===== src/rtl/trap_pkg.sv =====
// Shared types and constants for the trap sequencer: FSM states, event kinds,
// machine trap cause codes and the mtvec mode encoding.
package trap_pkg;

   typedef enum logic [2:0] {
      ST_IDLE,
      ST_FLUSH,
      ST_SAVE,
      ST_REDIRECT,
      ST_SLEEP
   } state_e;

   typedef enum logic [1:0] {
      KIND_TRAP = 2'd0,
      KIND_MRET = 2'd1,
      KIND_WFI  = 2'd2
   } kind_e;

   localparam int unsigned CAUSE_ILLEGAL    = 2;
   localparam int unsigned CAUSE_BREAKPOINT = 3;
   localparam int unsigned CAUSE_ECALL_M    = 11;
   localparam int unsigned CAUSE_IRQ_EXT    = 11;

   localparam logic [1:0] MTVEC_MODE_VECTORED = 2'b01;

endpackage


===== src/rtl/trap_vector_calc.sv =====
// Trap target computation: mtvec base, plus 4*cause for interrupts when mtvec
// selects vectored mode.
module trap_vector_calc
   import trap_pkg::*;
#(
   parameter int unsigned XLEN = 32
) (
   input  logic [XLEN-1:0] mtvec_i,
   input  logic [XLEN-1:0] cause_i,
   input  logic            irq_i,
   output logic [XLEN-1:0] target_o
);

   localparam logic [XLEN-1:0] CODE_MASK = {1'b0, {(XLEN-1){1'b1}}};

   logic [XLEN-1:0] base;
   logic [XLEN-1:0] offset;

   always_comb begin
      base     = {mtvec_i[XLEN-1:2], 2'b00};
      offset   = (cause_i & CODE_MASK) << 2;
      target_o = base;
      if (irq_i && (mtvec_i[1:0] == MTVEC_MODE_VECTORED)) begin
         target_o = base + offset;
      end
   end

endmodule


===== src/rtl/trap_sequencer.sv =====
// Sequences exceptions, interrupts, mret and wfi: stall/flush, trap CSR write,
// mstatus update and PC redirect, plus WFI sleep.
module trap_sequencer
   import trap_pkg::*;
#(
   parameter int unsigned XLEN      = 32,
   parameter int unsigned IRQ_CAUSE = CAUSE_IRQ_EXT
) (
   input  logic            clk,
   input  logic            rst,
   input  logic            insn_valid_i,
   input  logic [XLEN-1:0] insn_pc_i,
   input  logic [31:0]     insn_word_i,
   input  logic            ecall_insn_i,
   input  logic            ebrk_insn_i,
   input  logic            mret_insn_i,
   input  logic            dret_insn_i,
   input  logic            wfi_insn_i,
   input  logic            illegal_insn_i,
   input  logic            irq_pending_i,
   input  logic            mie_i,
   input  logic [XLEN-1:0] mtvec_i,
   input  logic [XLEN-1:0] mepc_i,
   output logic            stall_o,
   output logic            flush_o,
   output logic            csr_we_o,
   output logic [XLEN-1:0] mepc_o,
   output logic [XLEN-1:0] mcause_o,
   output logic [XLEN-1:0] mtval_o,
   output logic            mstatus_trap_o,
   output logic            mstatus_mret_o,
   output logic            pc_redirect_o,
   output logic [XLEN-1:0] redirect_pc_o,
   output logic            sleeping_o
);

   localparam logic [XLEN-1:0] IRQ_MCAUSE = {1'b1, {(XLEN-1){1'b0}}} | XLEN'(IRQ_CAUSE);

   state_e          state_q, state_d;
   kind_e           kind_q, kind_d;
   logic [XLEN-1:0] pc_q, pc_d;
   logic [XLEN-1:0] cause_q, cause_d;
   logic [XLEN-1:0] tval_q, tval_d;

   logic            ev_hit;
   kind_e           ev_kind;
   logic [XLEN-1:0] ev_cause;
   logic [XLEN-1:0] ev_tval;
   logic [XLEN-1:0] vec_target;

   // Event priority: interrupt, illegal/dret, ebreak, ecall, mret, wfi.
   always_comb begin
      ev_hit   = 1'b1;
      ev_kind  = KIND_TRAP;
      ev_cause = '0;
      ev_tval  = '0;
      if (irq_pending_i && mie_i) begin
         ev_cause = IRQ_MCAUSE;
      end else if (illegal_insn_i || dret_insn_i) begin
         ev_cause = XLEN'(CAUSE_ILLEGAL);
         ev_tval  = XLEN'(insn_word_i);
      end else if (ebrk_insn_i) begin
         ev_cause = XLEN'(CAUSE_BREAKPOINT);
         ev_tval  = insn_pc_i;
      end else if (ecall_insn_i) begin
         ev_cause = XLEN'(CAUSE_ECALL_M);
      end else if (mret_insn_i) begin
         ev_kind = KIND_MRET;
      end else if (wfi_insn_i) begin
         ev_kind = KIND_WFI;
      end else begin
         ev_hit = 1'b0;
      end
   end

   always_comb begin
      state_d = state_q;
      kind_d  = kind_q;
      pc_d    = pc_q;
      cause_d = cause_q;
      tval_d  = tval_q;
      case (state_q)
         ST_IDLE: begin
            if (insn_valid_i && ev_hit) begin
               kind_d  = ev_kind;
               pc_d    = insn_pc_i;
               cause_d = ev_cause;
               tval_d  = ev_tval;
               state_d = (ev_kind == KIND_WFI) ? ST_SLEEP : ST_FLUSH;
            end
         end
         ST_FLUSH:    state_d = (kind_q == KIND_MRET) ? ST_REDIRECT : ST_SAVE;
         ST_SAVE:     state_d = ST_REDIRECT;
         ST_REDIRECT: state_d = ST_IDLE;
         ST_SLEEP: begin
            if (irq_pending_i) begin
               state_d = ST_IDLE;
            end
         end
         default:     state_d = ST_IDLE;
      endcase
   end

   always_ff @(posedge clk or posedge rst) begin
      if (rst) begin
         state_q <= ST_IDLE;
         kind_q  <= KIND_TRAP;
         pc_q    <= '0;
         cause_q <= '0;
         tval_q  <= '0;
      end else begin
         state_q <= state_d;
         kind_q  <= kind_d;
         pc_q    <= pc_d;
         cause_q <= cause_d;
         tval_q  <= tval_d;
      end
   end

   trap_vector_calc #(
      .XLEN (XLEN)
   ) u_vec (
      .mtvec_i  (mtvec_i),
      .cause_i  (cause_q),
      .irq_i    (cause_q[XLEN-1]),
      .target_o (vec_target)
   );

   // Outputs decode only the state register and capture registers, so every
   // pulse is exactly one state, i.e. one cycle.
   always_comb begin
      stall_o        = 1'b0;
      flush_o        = 1'b0;
      csr_we_o       = 1'b0;
      mepc_o         = '0;
      mcause_o       = '0;
      mtval_o        = '0;
      mstatus_trap_o = 1'b0;
      mstatus_mret_o = 1'b0;
      pc_redirect_o  = 1'b0;
      redirect_pc_o  = '0;
      sleeping_o     = 1'b0;
      case (state_q)
         ST_FLUSH: begin
            stall_o = 1'b1;
            flush_o = 1'b1;
         end
         ST_SAVE: begin
            stall_o        = 1'b1;
            csr_we_o       = 1'b1;
            mstatus_trap_o = 1'b1;
            mepc_o         = pc_q;
            mcause_o       = cause_q;
            mtval_o        = tval_q;
         end
         ST_REDIRECT: begin
            stall_o       = 1'b1;
            pc_redirect_o = 1'b1;
            if (kind_q == KIND_MRET) begin
               mstatus_mret_o = 1'b1;
               redirect_pc_o  = mepc_i;
            end else begin
               redirect_pc_o = vec_target;
            end
         end
         ST_SLEEP: begin
            stall_o    = 1'b1;
            sleeping_o = 1'b1;
         end
         default: ;
      endcase
   end

endmodule


===== config.mk =====
export PLATFORM = asap7
export DESIGN_NAME = trap_sequencer
export DESIGN_NICKNAME = d
export VERILOG_FILES = /design/src/rtl/trap_pkg.sv /design/src/rtl/trap_vector_calc.sv /design/src/rtl/trap_sequencer.sv
export SDC_FILE = /design/constraint.sdc
export NUM_CORES = 1
export LEC_CHECK = 0
export BUFFER_PORTS_ARGS = -buffer_cell BUFx2_ASAP7_75t_R
export CORE_AREA = 1 1 20 10.8
export CORNER = TC
export CTS_CLUSTER_DIAMETER = 20
export DETAILED_ROUTE_END_ITERATION = 8
export DIE_AREA = 0 0 21 11.8
export GPL_TIMING_DRIVEN = 0
export MAX_ROUTING_LAYER = M5
export PLACE_DENSITY = 0.86
export SLEW_MARGIN = 20
export SYNTH_ARGS = -nofsm -noshare
export SYNTH_HDL_FRONTEND = slang
export SYNTH_SLANG_ARGS = --single-unit

===== constraint.sdc =====
# times in ps, capacitances in fF
create_clock -name clk -period 410 [get_ports clk]
set_clock_uncertainty 10 [all_clocks]
set_input_delay 82 -clock clk [delete_from_list [all_inputs] [get_ports clk]]
set_output_delay 82 -clock clk [all_outputs]
set_load 0.5 [all_outputs]

* After elaboration in Yosys (flattened, before gate mapping) *
Cells that the tools add are included.

operators by class
  reductions and logical operators = 8
  mux-type cells = 37
  add/subtract/negate cells = 1
  equality and inequality tests = 9

operators with widths
  kind                                           number
  2-to-1 mux 32 bit                              10
  adder 32 bit                                   1
  2-to-1 mux 1 bit                               14
  2-to-1 mux 2 bit                               6
  2-to-1 mux 4 bit                               3
  one-hot mux 3 bit (4 select lines)             1
  2-to-1 mux 3 bit                               3
  == test 3 x 2 -> 1 bit, second input constant  2
  == test 2 x 1 -> 1 bit, second input constant  2
  inequality test 2 bit, second input constant   2
  AND reduction 2 bit                            2
  OR reduction 4 bit                             1
  == test 3 x 1 -> 1 bit, second input constant  1
  == test 3 bit, second input constant           1
  logical AND 1 bit                              3
  logical NOT 3 bit                              1
  == test 2 bit, second input constant           1
  logical OR 1 bit                               1

storage, ports and cells
  logic and storage cells = 60
  register bits after elaboration = 101
  output and inout bits = 135
  input port bits = 139

* Depth between registers and ports, before layout *
Gate-level depths: netlist of the first run.

  depth in word-level cells = 10
  gate-level depth with buffers = 10
  gate-level depth less buffers = 9

* Modules after synthesis *
Synthesis of the first run repeated with hierarchy kept, for this count alone.

unflattened totals
  cell total of the unflattened synthesis = 940
  area total of the unflattened synthesis = 112.747 sq um

by module, submodules not included
  module            area an instance (sq um)  instances  cells an instance  seq. area each (sq um)
  trap_sequencer    69.809                    1          555                27.673
  trap_vector_calc  42.938                    1          385                0.000

* Least setup slack after synthesis of the first run *
OpenSTA, ideal clock, no wires.

  kind = flip-flop to output port
  from = reg cause_q[0]
  to = out redirect_pc_o[26]
  arrival = 317.1 ps
  stages on the path, launching flop included = 11
  data required time = 318.0 ps
  slack = 0.9 ps
  buffers on the path = 1
  path through = DFFASRHQNx1 -> INVx1 -> AND2x2 -> FAx1 -> INVx1 -> AND2x2 -> MAJx2 -> BUFx2 -> AND4x1 -> XOR2x1 -> OA21x2

on the way
  longest elaborated chain between the ends = 4

ends and longest elaborated chain
  element                 line                    source
  from (decl)             trap_sequencer.sv:42    logic [XLEN-1:0] cause_q, cause_d;
  from (signal assigned)  trap_sequencer.sv:115   cause_q <= cause_d;
  adder 32 bit            trap_vector_calc.sv:24  target_o = base + offset;
  2-to-1 mux 32 bit       trap_vector_calc.sv:23  if (irq_i && (mtvec_i[1:0] == MTVEC_MODE_VECTORED)) begin
  2-to-1 mux 32 bit       trap_sequencer.sv:159   if (kind_q == KIND_MRET) begin
  2-to-1 mux 32 bit       trap_sequencer.sv:143   case (state_q)
  to (decl)               trap_sequencer.sv:33    output logic [XLEN-1:0] redirect_pc_o,

Every way passes these cells.

* Worst setup path after layout of the first run *
  from = reg cause_q[0]
  to = out redirect_pc_o[6]

The elaborated chain is that of the path after synthesis.

==> results of run 1 <==
==> worst paths after layout <==
path,to,start,slack (ps)
max in group asynchronous,tval_q[9]$_DFFE_PP0P_,rst,301
min in group clk,pc_q[3]$_DFFE_PP0P_,insn_pc_i[3],27
worst min register to register,pc_q[8]$_DFFE_PP0P_,pc_q[8]$_DFFE_PP0P_,62
worst min-delay path,pc_q[2]$_DFFE_PP0P_,rst,27
worst max register to register,pc_q[6]$_DFFE_PP0P_,state_q[1]$_DFFE_PP0P_,125
worst max-delay path,redirect_pc_o[6],cause_q[0]$_DFFE_PP0P_,-69
==> per-stage QoR <==
| step | utilization, % | worst slack [ps] | cell area [µm²] | hold WS (ps) | total power, mW |
|---|---|---|---|---|---|
| after CTS | 59.0 | -70.6 | 109 | 25.6 | 1.34 |
| after global routing | 59.5 | -84.2 | 110 | 23.1 | 1.40 |
| after floorplan | - | 0.896 | 84.1 | 50.3 | 0.918 |
| after global placement | 56.4 | -53.1 | 104 | 55.1 | 1.13 |
| after detailed placement | 56.9 | -52.5 | 105 | 54.7 | 1.14 |
| final | 59.5 | -68.9 | 110 | 27.4 | 1.35 |
==> worst max-delay path: stages, from the launching register on <==
cell	delay [ps]
DFFASRHQNx1	63
INVx1	14
AND2x2	24
FAx1	20
INVx1	15
AND2x2	25
MAJx2	35
BUFx6f	25
NAND2x1	18
XNOR2x2	35
AO22x1	24
BUFx2	19
==> layout make-up <==
cell class,count,area share (%)
clock buffers,13,1.56
multi-input cells,417,40.2
clock inverters,3,0.200
tie cells,101,4.03
plain buffers,72,5.99
well taps,72,1.92
flip-flops and latches,73,25.3
inverters,51,2.10
repair buffers,261,18.7
==> registers in the layout, summed over array words and instances (netlist names) <==
name / cells
state_q: 3
tval_q: 32
kind_q: 2
pc_q: 32
cause_q: 4
==> where the power goes <==
part	internal, mW	switching, mW	leakage, nW
registers	0.333	0.0771	12.8
clock network	0.0809	0.0783	2.46
logic	0.426	0.355	75.4
==> synth_stat cells (2+ instances only) <==
cell / count / share of area, %
AND4x1: 16 / 2.0
AND2x2: 10 / 1.1
AO21x1: 39 / 4.3
AOI21x1: 2 / 0.29
AO32x1: 4 / 0.59
BUFx2: 58 / 5.3
OR3x1: 6 / 0.66
AO22x1: 2 / 0.33
AND5x1: 10 / 1.5
BUFx3: 3 / 0.33
NOR2x1: 70 / 7.7
AOI22x1: 2 / 0.37
XOR2x2: 13 / 2.6
NAND2x1: 42 / 4.6
XOR2x1: 8 / 1.8
XNOR2x2: 7 / 1.4
BUFx4f: 2 / 0.29
OA21x2: 79 / 10
INVx1: 51 / 2.8
AO22x2: 32 / 5.9
DFFASRHQNx1: 73 / 35
AND3x1: 56 / 6.1
BUFx6f: 10 / 1.8
OR2x2: 4 / 0.44
OA211x2: 6 / 0.88
==> repair_timing <==
item                                   in CTS  in global routing
setup buffers                              12                  2
gates cloned                                0                  1
pin swaps                                  27                 17
setup endpoints to repair                  50                 48
endpoints found under the hold margin       0                  0
resized for setup                          40                 16
==> routing by layer <==
metal	up-vias	part of all wire, %	GRT usage, %
M3	788	36	17.9
M7	-	0	-
M2	3856	38	31.5
M6	0	0	-
M5	0	7.4	4.96
M4	195	18	5.66
M1	2703	-	-
==> logic make-up after synthesis <==
logic type	synth area share [%]
XOR/XNOR	5.78
adder cells (fa/ha/maj)	0.420
AND/OR/NAND/NOR	25.3
buffers and inverters	10.9
flip-flops	34.7
other	0.110
AO/OA/AOI/OAI	22.8
==> run metrics, run 1 <==
placed cell count 1034; Peak VDD IR 0.00393 V; critical path peak fanout 10; RSZ-0062 raised after global routing true; GPL Wtd Cong 0.650; syn avg cell area 0.129 µm²; die width 21 µm; DRC violations left 0; Leakage 90.7 nW; commonest cells after routing, fill and taps aside BUFx2 (271), OA21x2 (79), DFFASRHQNx1 (73), TIEHIx1 (73), NOR2x1 (70); Critical Path Sink Type output port; Worst slew margin 79.3%; fmax 2090 MHz; Final Slew Violations 0; GRT Overall Usage 15.6%; initial core utilization 43.3%; grt total ovfl 0; Core ar. 184 µm²; worst r2r path cells 7; top_reg_cell synth DFFASRHQNx1; Die Area 248 µm²; failing checks setup timing; Max Cap Viol 0; Iter 0 DRT Violations 212; routed wl M4 461 µm; post-synthesis sequential area ratio 34.7%; pwr dens 12300 nW/µm²; multi-input logic area 44.1 µm²; Max clock buf depth 2; largest net degree at the start of global routing 39; CTS root buf BUFx4; HP Class in -> async; Post-DRT Antenna Nets 0; CP Launch Type flop; vias in the first global route 6979; first-pass GRT wire length 3690 µm; clock sinks 73; FP Rows 36; P&R area growth vs syn 37.4%; ant diodes 0; Syn. warnings 1; post-synth cell types 37; worst-margin pin slew 66.2 ps; status finished with violations; crit path DAT 387 ps; TritonRoute pass-1 iters 4; layout cell share with drive strength beyond 1 52.2%; Final setup viols 28; critical path type reg -> out; Total Nets Final 1126; Synth async-reset ratio 100%; worst skew pair latency 65 ps; hpwl dp 2010 µm; Post-Synthesis Cells 617; WP data required 318 ps; Fill cells 1015; via count 7542; Port Buffer Count 244; final hold viol count 0; Via-to-Cell Ratio 7.10; Synth Register Bits 73; I/O pin count 274; M2 Wirelength 958 µm; non-filler instance count after layout 1063; Final Critical Period 479 ps; M3 wire length 902 µm; total negative slack -1384 ps; setup ws final -68.9 ps; fin crit share 117%; cts hold-fix bufs 0; mapped cell area 79.8 µm²; Die H 11.8 µm; CTS buffer count 9; final WL 2510 µm; H-tree depth 3; register area 27.7 µm²; Wirelength per Cell 2.36 µm; CTS tree built; most common cell after layout, fill and taps aside BUFx2; Reg clk slew, reported paths 24 ps
(Power assumes the default switching activity.)
==> run 2: changes to the inputs <==
- SETUP_SLACK_MARGIN: default -> 50.0
==> run 2 against run 1 <==
  * The flow still finishes with violations (setup timing)
  * Die area stayed put
  * Core utilization is 5.6 points higher
  * Sequential cell count stayed put
  * Power is 19% higher
  * Critical path depth stayed put
  * Cell count is 1.8% higher
  * Combinational power is 33% higher
  * Fmax is 0.89% lower
  * Clock-buffer cell count is 3 lower
  * Critical endpoint is now redirect_pc_o[10]
  * Largest cell class unchanged
  * Largest power group unchanged
==> run metrics, run 2 (synthesis gave the netlist of run 1 again) <==
Final Slew Violations 0 (unchanged); Iter 0 DRT Violations 173 (-18%); DRC violations left 0 (unchanged); I/O pin count 274 (unchanged); cts hold-fix bufs 0 (unchanged); clock sinks 73 (unchanged); die width 21 µm (unchanged); FF-to-FF Start state_q[1]$_DFFE_PP0P_; Port Buffer Count 244 (unchanged); pwr dens 13400 nW/µm² (+8.6%); via count 7742 (+2.7%); crit path DAT 391 ps (+4 ps); RSZ-0062 raised after global routing true; failing checks setup timing; HP Class in -> async; critical path type reg -> out; flop-to-flop setup slack 115 ps (-10 ps); Worst slew margin 79.3% (about the same); Die Area 248 µm² (unchanged); Final setup viols 28 (unchanged); vias in the first global route 7136 (+2.2%); GRT Overall Usage 16.7% (+1.1 points); worst r2r path cells 8 (+1); Reg clk slew, reported paths 23 ps (about the same); ant diodes 0 (unchanged); final WL 2660 µm (+6.1%); worst-margin pin slew 66.2 ps (+0.0288 ps); largest net degree at the start of global routing 37 (-5.1%); fmax 2070 MHz (-0.89%); CTS buffer count 9 (unchanged); H-tree depth 3 (unchanged); cell breakdown of the critical path INVx1 > AND2x2 > FAx1 > INVx1 > AND2x2 > MAJx2 > BUFx6f > AND4x1 > XOR2x2 > OA21x2 > BUFx3; FP Rows 36 (unchanged); CTS root buf BUFx4; commonest cells after routing, fill and taps aside BUFx2 (196), BUFx3 (113), OA21x2 (79), DFFASRHQNx1 (73), TIEHIx1 (73); critical path's top delay family simple AND/OR/NAND/NOR gates; Total Nets Final 1146 (+1.8%); total negative slack -1509 ps (-125 ps); Leakage 109 nW (+20%); GPL Wtd Cong 0.674 (+3.7%); worst skew pair latency 66 ps (about the same); critical path's largest stage delay 65 ps (about the same); Die H 11.8 µm (unchanged); Final Power 1.60 mW (+19%); initial core utilization 43.3% (unchanged); Core ar. 184 µm² (unchanged); Slowest cell on crit path DFFASRHQNx1; layout cell share with drive strength beyond 1 60.2% (+8.0 points); Via-to-Cell Ratio 7.16 (+0.85%); fin crit share 118% (+1.0 points); final hold viol count 0 (unchanged); Peak VDD IR 0.00441 V (+12%); Largest regs pc_q (32), tval_q (32), cause_q (4); P&R area growth vs syn 50.3%; Max clock buf depth 2 (unchanged); Max Cap Viol 0 (unchanged); critical path peak fanout 5 (-5); CP Launch Type flop; WP data required 318 ps (about the same); hpwl dp 2050 µm (+1.6%); Wirelength per Cell 2.46 µm (+4.2%); TritonRoute pass-1 iters 4 (unchanged); RR Endpoint pc_q[8]$_DFFE_PP0P_; Post-DRT Antenna Nets 0 (unchanged); setup ws final -73.2 ps (-4.30 ps); first-pass GRT wire length 3910 µm (+5.9%); Final Critical Period 483 ps (+4.30 ps); Worst Path Buf+Inv 4 (unchanged); status finished with violations; grt total ovfl 0 (unchanged); CTS tree built; most common cell after layout, fill and taps aside BUFx2; Critical Path Sink Type output port
-- run 2: cell count changes in the layout (fill, tap and decap cells not counted), sizes merged --
| cell | change |
|---|---|
| BUF | +17 |
| INV | +2 |
-- run 2: cell type report --
type	instances	area, µm²
fillers	897	64.4
multi-input cells	417	48.5
flip-flops and latches	73	27.7
repair buffers	279	25.1
plain buffers	74	8.27
tie cells	101	4.42
inverters	51	2.33
well taps	72	2.10
clock buffers	10	1.09
clock inverters	5	0.379
-- run 2: timing repair --
item | in CTS | in global routing
setup buffers | 24 | 2
pin swaps | 32 | 10
endpoints found under the setup margin | 102 | 101
gates cloned | 7 | 0
gates resized for setup | 244 | 6
-- run 2: layer usage --
| layer | routed length, µm | vias up | global-route usage (%) | share of wire (%) |
|---|---|---|---|---|
| M1 | - | 2741 | - | - |
| M2 | 999 | 4004 | 33.9 | 38 |
| M3 | 974 | 815 | 19.8 | 37 |
| M4 | 512 | 182 | 5.65 | 19 |
| M5 | 174 | 0 | 4.54 | 6.5 |
| M6 | 0 | 0 | - | 0 |
| M7 | 0 | - | - | 0 |
-- run 2: worst max path at each step --
| stage | from | endpoint | slack (ps) | cells after the start |
|---|---|---|---|---|
| 3_3_place_gp | mtvec_i[2] | redirect_pc_o[6] | -41 | 11 |
| 4_1_cts | cause_q[0]$_DFFE_PP0P_ | redirect_pc_o[10] | -75 | 11 |
| 6_report | cause_q[0]$_DFFE_PP0P_ | redirect_pc_o[10] | -73 | 11 |
| 3_5_place_dp | mtvec_i[2] | redirect_pc_o[6] | -43 | 11 |
| 5_1_grt | cause_q[0]$_DFFE_PP0P_ | redirect_pc_o[10] | -87 | 11 |
| 2_1_floorplan | cause_q[0]$_DFFE_PP0P_ | redirect_pc_o[26] | 13 | 10 |
-- run 2: power breakdown --
group / total [mW] / switching (mW) / internal (mW)
clock: 0.131 / 0.0786 / 0.0527
sequential: 0.438 / 0.105 / 0.333
combinational: 1.04 / 0.440 / 0.595
-- run 2: metrics by stage --
stage | util, % | hold slack (ps) | std cells | cell area (µm²) | setup WS (ps)
2_1_floorplan | - | 50.3 | 716 | 84.4 | 12.9
3_3_place_gp | 56.6 | 55.2 | 1032 | 104 | -41.0
3_5_place_dp | 57.0 | 55.6 | 1034 | 105 | -42.8
4_1_cts | 64.9 | 7.95 | 1080 | 119 | -74.9
5_1_grt | 65.1 | 7.35 | 1082 | 120 | -87.3
6_report | 65.1 | 9.17 | 1082 | 120 | -73.2
==> run 3: changes to the inputs <==
- BUFFER_PORTS_ARGS: -buffer_cell BUFx2_ASAP7_75t_R -> -buffer_cell BUFx4_ASAP7_75t_R
- PLACE_DENSITY: 0.86 -> 0.83
- REMOVE_ABC_BUFFERS: default -> 1
- clock period: 410 -> 550 ps (I/O delays scaled with it)
==> run 3 against run 2 <==
  * The run now ends clean
  * Setup slack better by 120 ps
  * Non-clock buffer count is 80 lower
  * Sequential cell count stayed put
  * Clock power is 9% lower
  * Clock-buffer cell count is 4 higher
  * Highest routed layer unchanged
  * Largest power group unchanged
  * First-iteration DRC count is 21% lower
  * Wire length is 13% lower
  * Critical endpoint is now redirect_pc_o[3]
  * Sequential share of layout area is 1.4 points higher
==> run metrics, run 3 (synthesis gave the netlist of run 1 again) <==
clock share of power 11.4% (+3.2 points); crit path DAT 384 ps (-8 ps); final hold viol count 0 (unchanged); ant diodes 0 (unchanged); total negative slack 0 ps (+1509 ps); Critical Path Sink Type output port; TritonRoute pass-1 iters 5 (+1); Largest regs pc_q (32), tval_q (32), cause_q (4); Fill cells 1039 (+16%); fin crit share 91.5%; Worst slew margin 39.0% (-40 points); Final setup viols 0 (-100%); critical path peak fanout 24 (+19); NetSw 0.368 mW (-41%); vias in the first global route 6540 (-8.4%); first-pass GRT wire length 3460 µm (-12%); clock sinks 73 (unchanged); multi-input logic area 44.5 µm² (-8.4%); Wirelength per Cell 2.29 µm (-6.9%); I/O pin count 274 (unchanged); CTS root buf BUFx4; status complete, no violations; Die H 11.8 µm (unchanged); Int Pwr 0.674 mW (-31%); Total Nets Final 1070 (-6.6%); Final Critical Period 504 ps; combinational share of power 59.4% (-5.1 points); sw frac 35.3% (-3.5 points); Port Buffer Count 245 (+0.41%); FP Rows 36 (unchanged); cts hold-fix bufs 0 (unchanged); layout cell share with drive strength beyond 1 49.2% (-11 points); WP data required 430 ps (+112 ps); placed cell count 973 (-5.9%); GRT Overall Usage 14.5% (-2.2 points); Via-to-Cell Ratio 7.06 (-1.4%); RSZ-0062 raised after global routing true; Max clock buf depth 2 (unchanged); pwr dens 9240 nW/µm² (-31%); CTS buffer count 9 (unchanged); hpwl dp 1760 µm (-14%); largest net degree at the start of global routing 38 (+2.7%); CP Launch Type flop; fmax 1990 MHz; Die Area 248 µm² (unchanged); DRC violations left 0 (unchanged); Iter 0 DRT Violations 136 (-21%); cell breakdown of the critical path INVx1 > NAND2x1 > OA211x2 > AO21x1 > AND2x2 > BUFx4; Peak VDD IR 0.00264 V (-40%); Final Slew Violations 0 (unchanged); worst skew pair latency 64 ps (-2 ps); non-filler instance count after layout 1007 (-6.9%); Max Cap Viol 0 (unchanged); initial core utilization 43.3% (unchanged); Reg clk slew, reported paths 23 ps (about the same); Final Power 1.04 mW (-35%); Core ar. 184 µm² (unchanged); P&R area growth vs syn 41.5%; critical path's largest stage delay 79 ps (+15 ps); die width 21 µm (unchanged); grt total ovfl 0 (unchanged); Slowest cell on crit path DFFASRHQNx1; register area 27.7 µm² (unchanged); critical path type reg -> out; GPL Wtd Cong 0.644 (-4.3%); H-tree depth 3 (unchanged); via count 7105 (-8.2%); most common cell after layout, fill and taps aside BUFx4; CTS tree built; Leakage 101 nW (-7.5%); worst-margin pin slew 195 ps (+129 ps); worst hold slack 60.8 ps (+51.7 ps); Seq pwr share 29.2% (+1.9 points); final WL 2310 µm (-13%); HP Class reg -> reg; commonest cells after routing, fill and taps aside BUFx4 (238), OA21x2 (79), DFFASRHQNx1 (73), TIEHIx1 (73), NOR2x1 (70); Post-DRT Antenna Nets 0 (unchanged)
==> run 3: power by group through the flow <==
stage | logic (mW) | registers [mW] | clock network, mW
6_report | 0.620 | 0.304 | 0.119
5_1_grt | 0.646 | 0.308 | 0.124
4_1_cts | 0.604 | 0.305 | 0.119
3_5_place_dp | 0.584 | 0.311 | 0
3_3_place_gp | 0.575 | 0.312 | 0
2_1_floorplan | 0.360 | 0.304 | 0
==> run 3: worst paths after layout <==
kind | startpoint | endpoint | slack (ps) | depth (start not counted)
min in group asynchronous | rst | tval_q[0]$_DFFE_PP0P_ | 61 | 3
max in group asynchronous | rst | tval_q[5]$_DFFE_PP0P_ | 440 | 3
worst min-delay path | kind_q[0]$_DFFE_PP0P_ | kind_q[0]$_DFFE_PP0P_ | 61 | 1
worst min register to register | kind_q[0]$_DFFE_PP0P_ | kind_q[0]$_DFFE_PP0P_ | 61 | 1
worst max register to register | state_q[2]$_DFFE_PP0P_ | tval_q[7]$_DFFE_PP0P_ | 221 | 5
worst max-delay path | kind_q[0]$_DFFE_PP0P_ | redirect_pc_o[3] | 46 | 6
==> run 3: final cells by class <==
class                   instances  share of cell area (%)
clock buffers                  14                    1.58
clock inverters                 2                   0.168
inverters                      51                    2.03
multi-input cells             421                    39.4
flip-flops and latches         73                    24.5
well taps                      72                    1.86
tie cells                     101                    3.92
repair buffers                273                    26.5
==> run 3: layer usage <==
layer / global-route usage [%] / vias up / wire, µm
M1: - / 2599 / -
M2: 28.2 / 3662 / 889
M3: 16.7 / 657 / 861
M4: 6.49 / 187 / 386
M5: 4.45 / 0 / 168
M6: - / 0 / 0
M7: - / - / 0
==> run 3: critical path, delay by kind of cell (launching register included) <==
kind                   cells  cell delay (ps)
DFF                        1               79
buffers and inverters      2               49
and+or+nand+nor            2               86
AOI/OAI and AO/OA          2              102
==> run 3: through the flow <==
stage	util, %	setup WS [ps]	area, µm²
after floorplan	-	-63.2	77.6
after global placement	56.9	-202	105
after detailed placement	58.5	31.5	108
after CTS	60.5	43.2	111
after global routing	61.2	35.8	113
final	61.2	46.5	113
==> run 3: repair_timing <==
item,CTS,global route
setup buffers,7,5
cloned,4,0
gates resized for setup,13,30
setup endpoints to repair,35,33
pin swaps,12,35
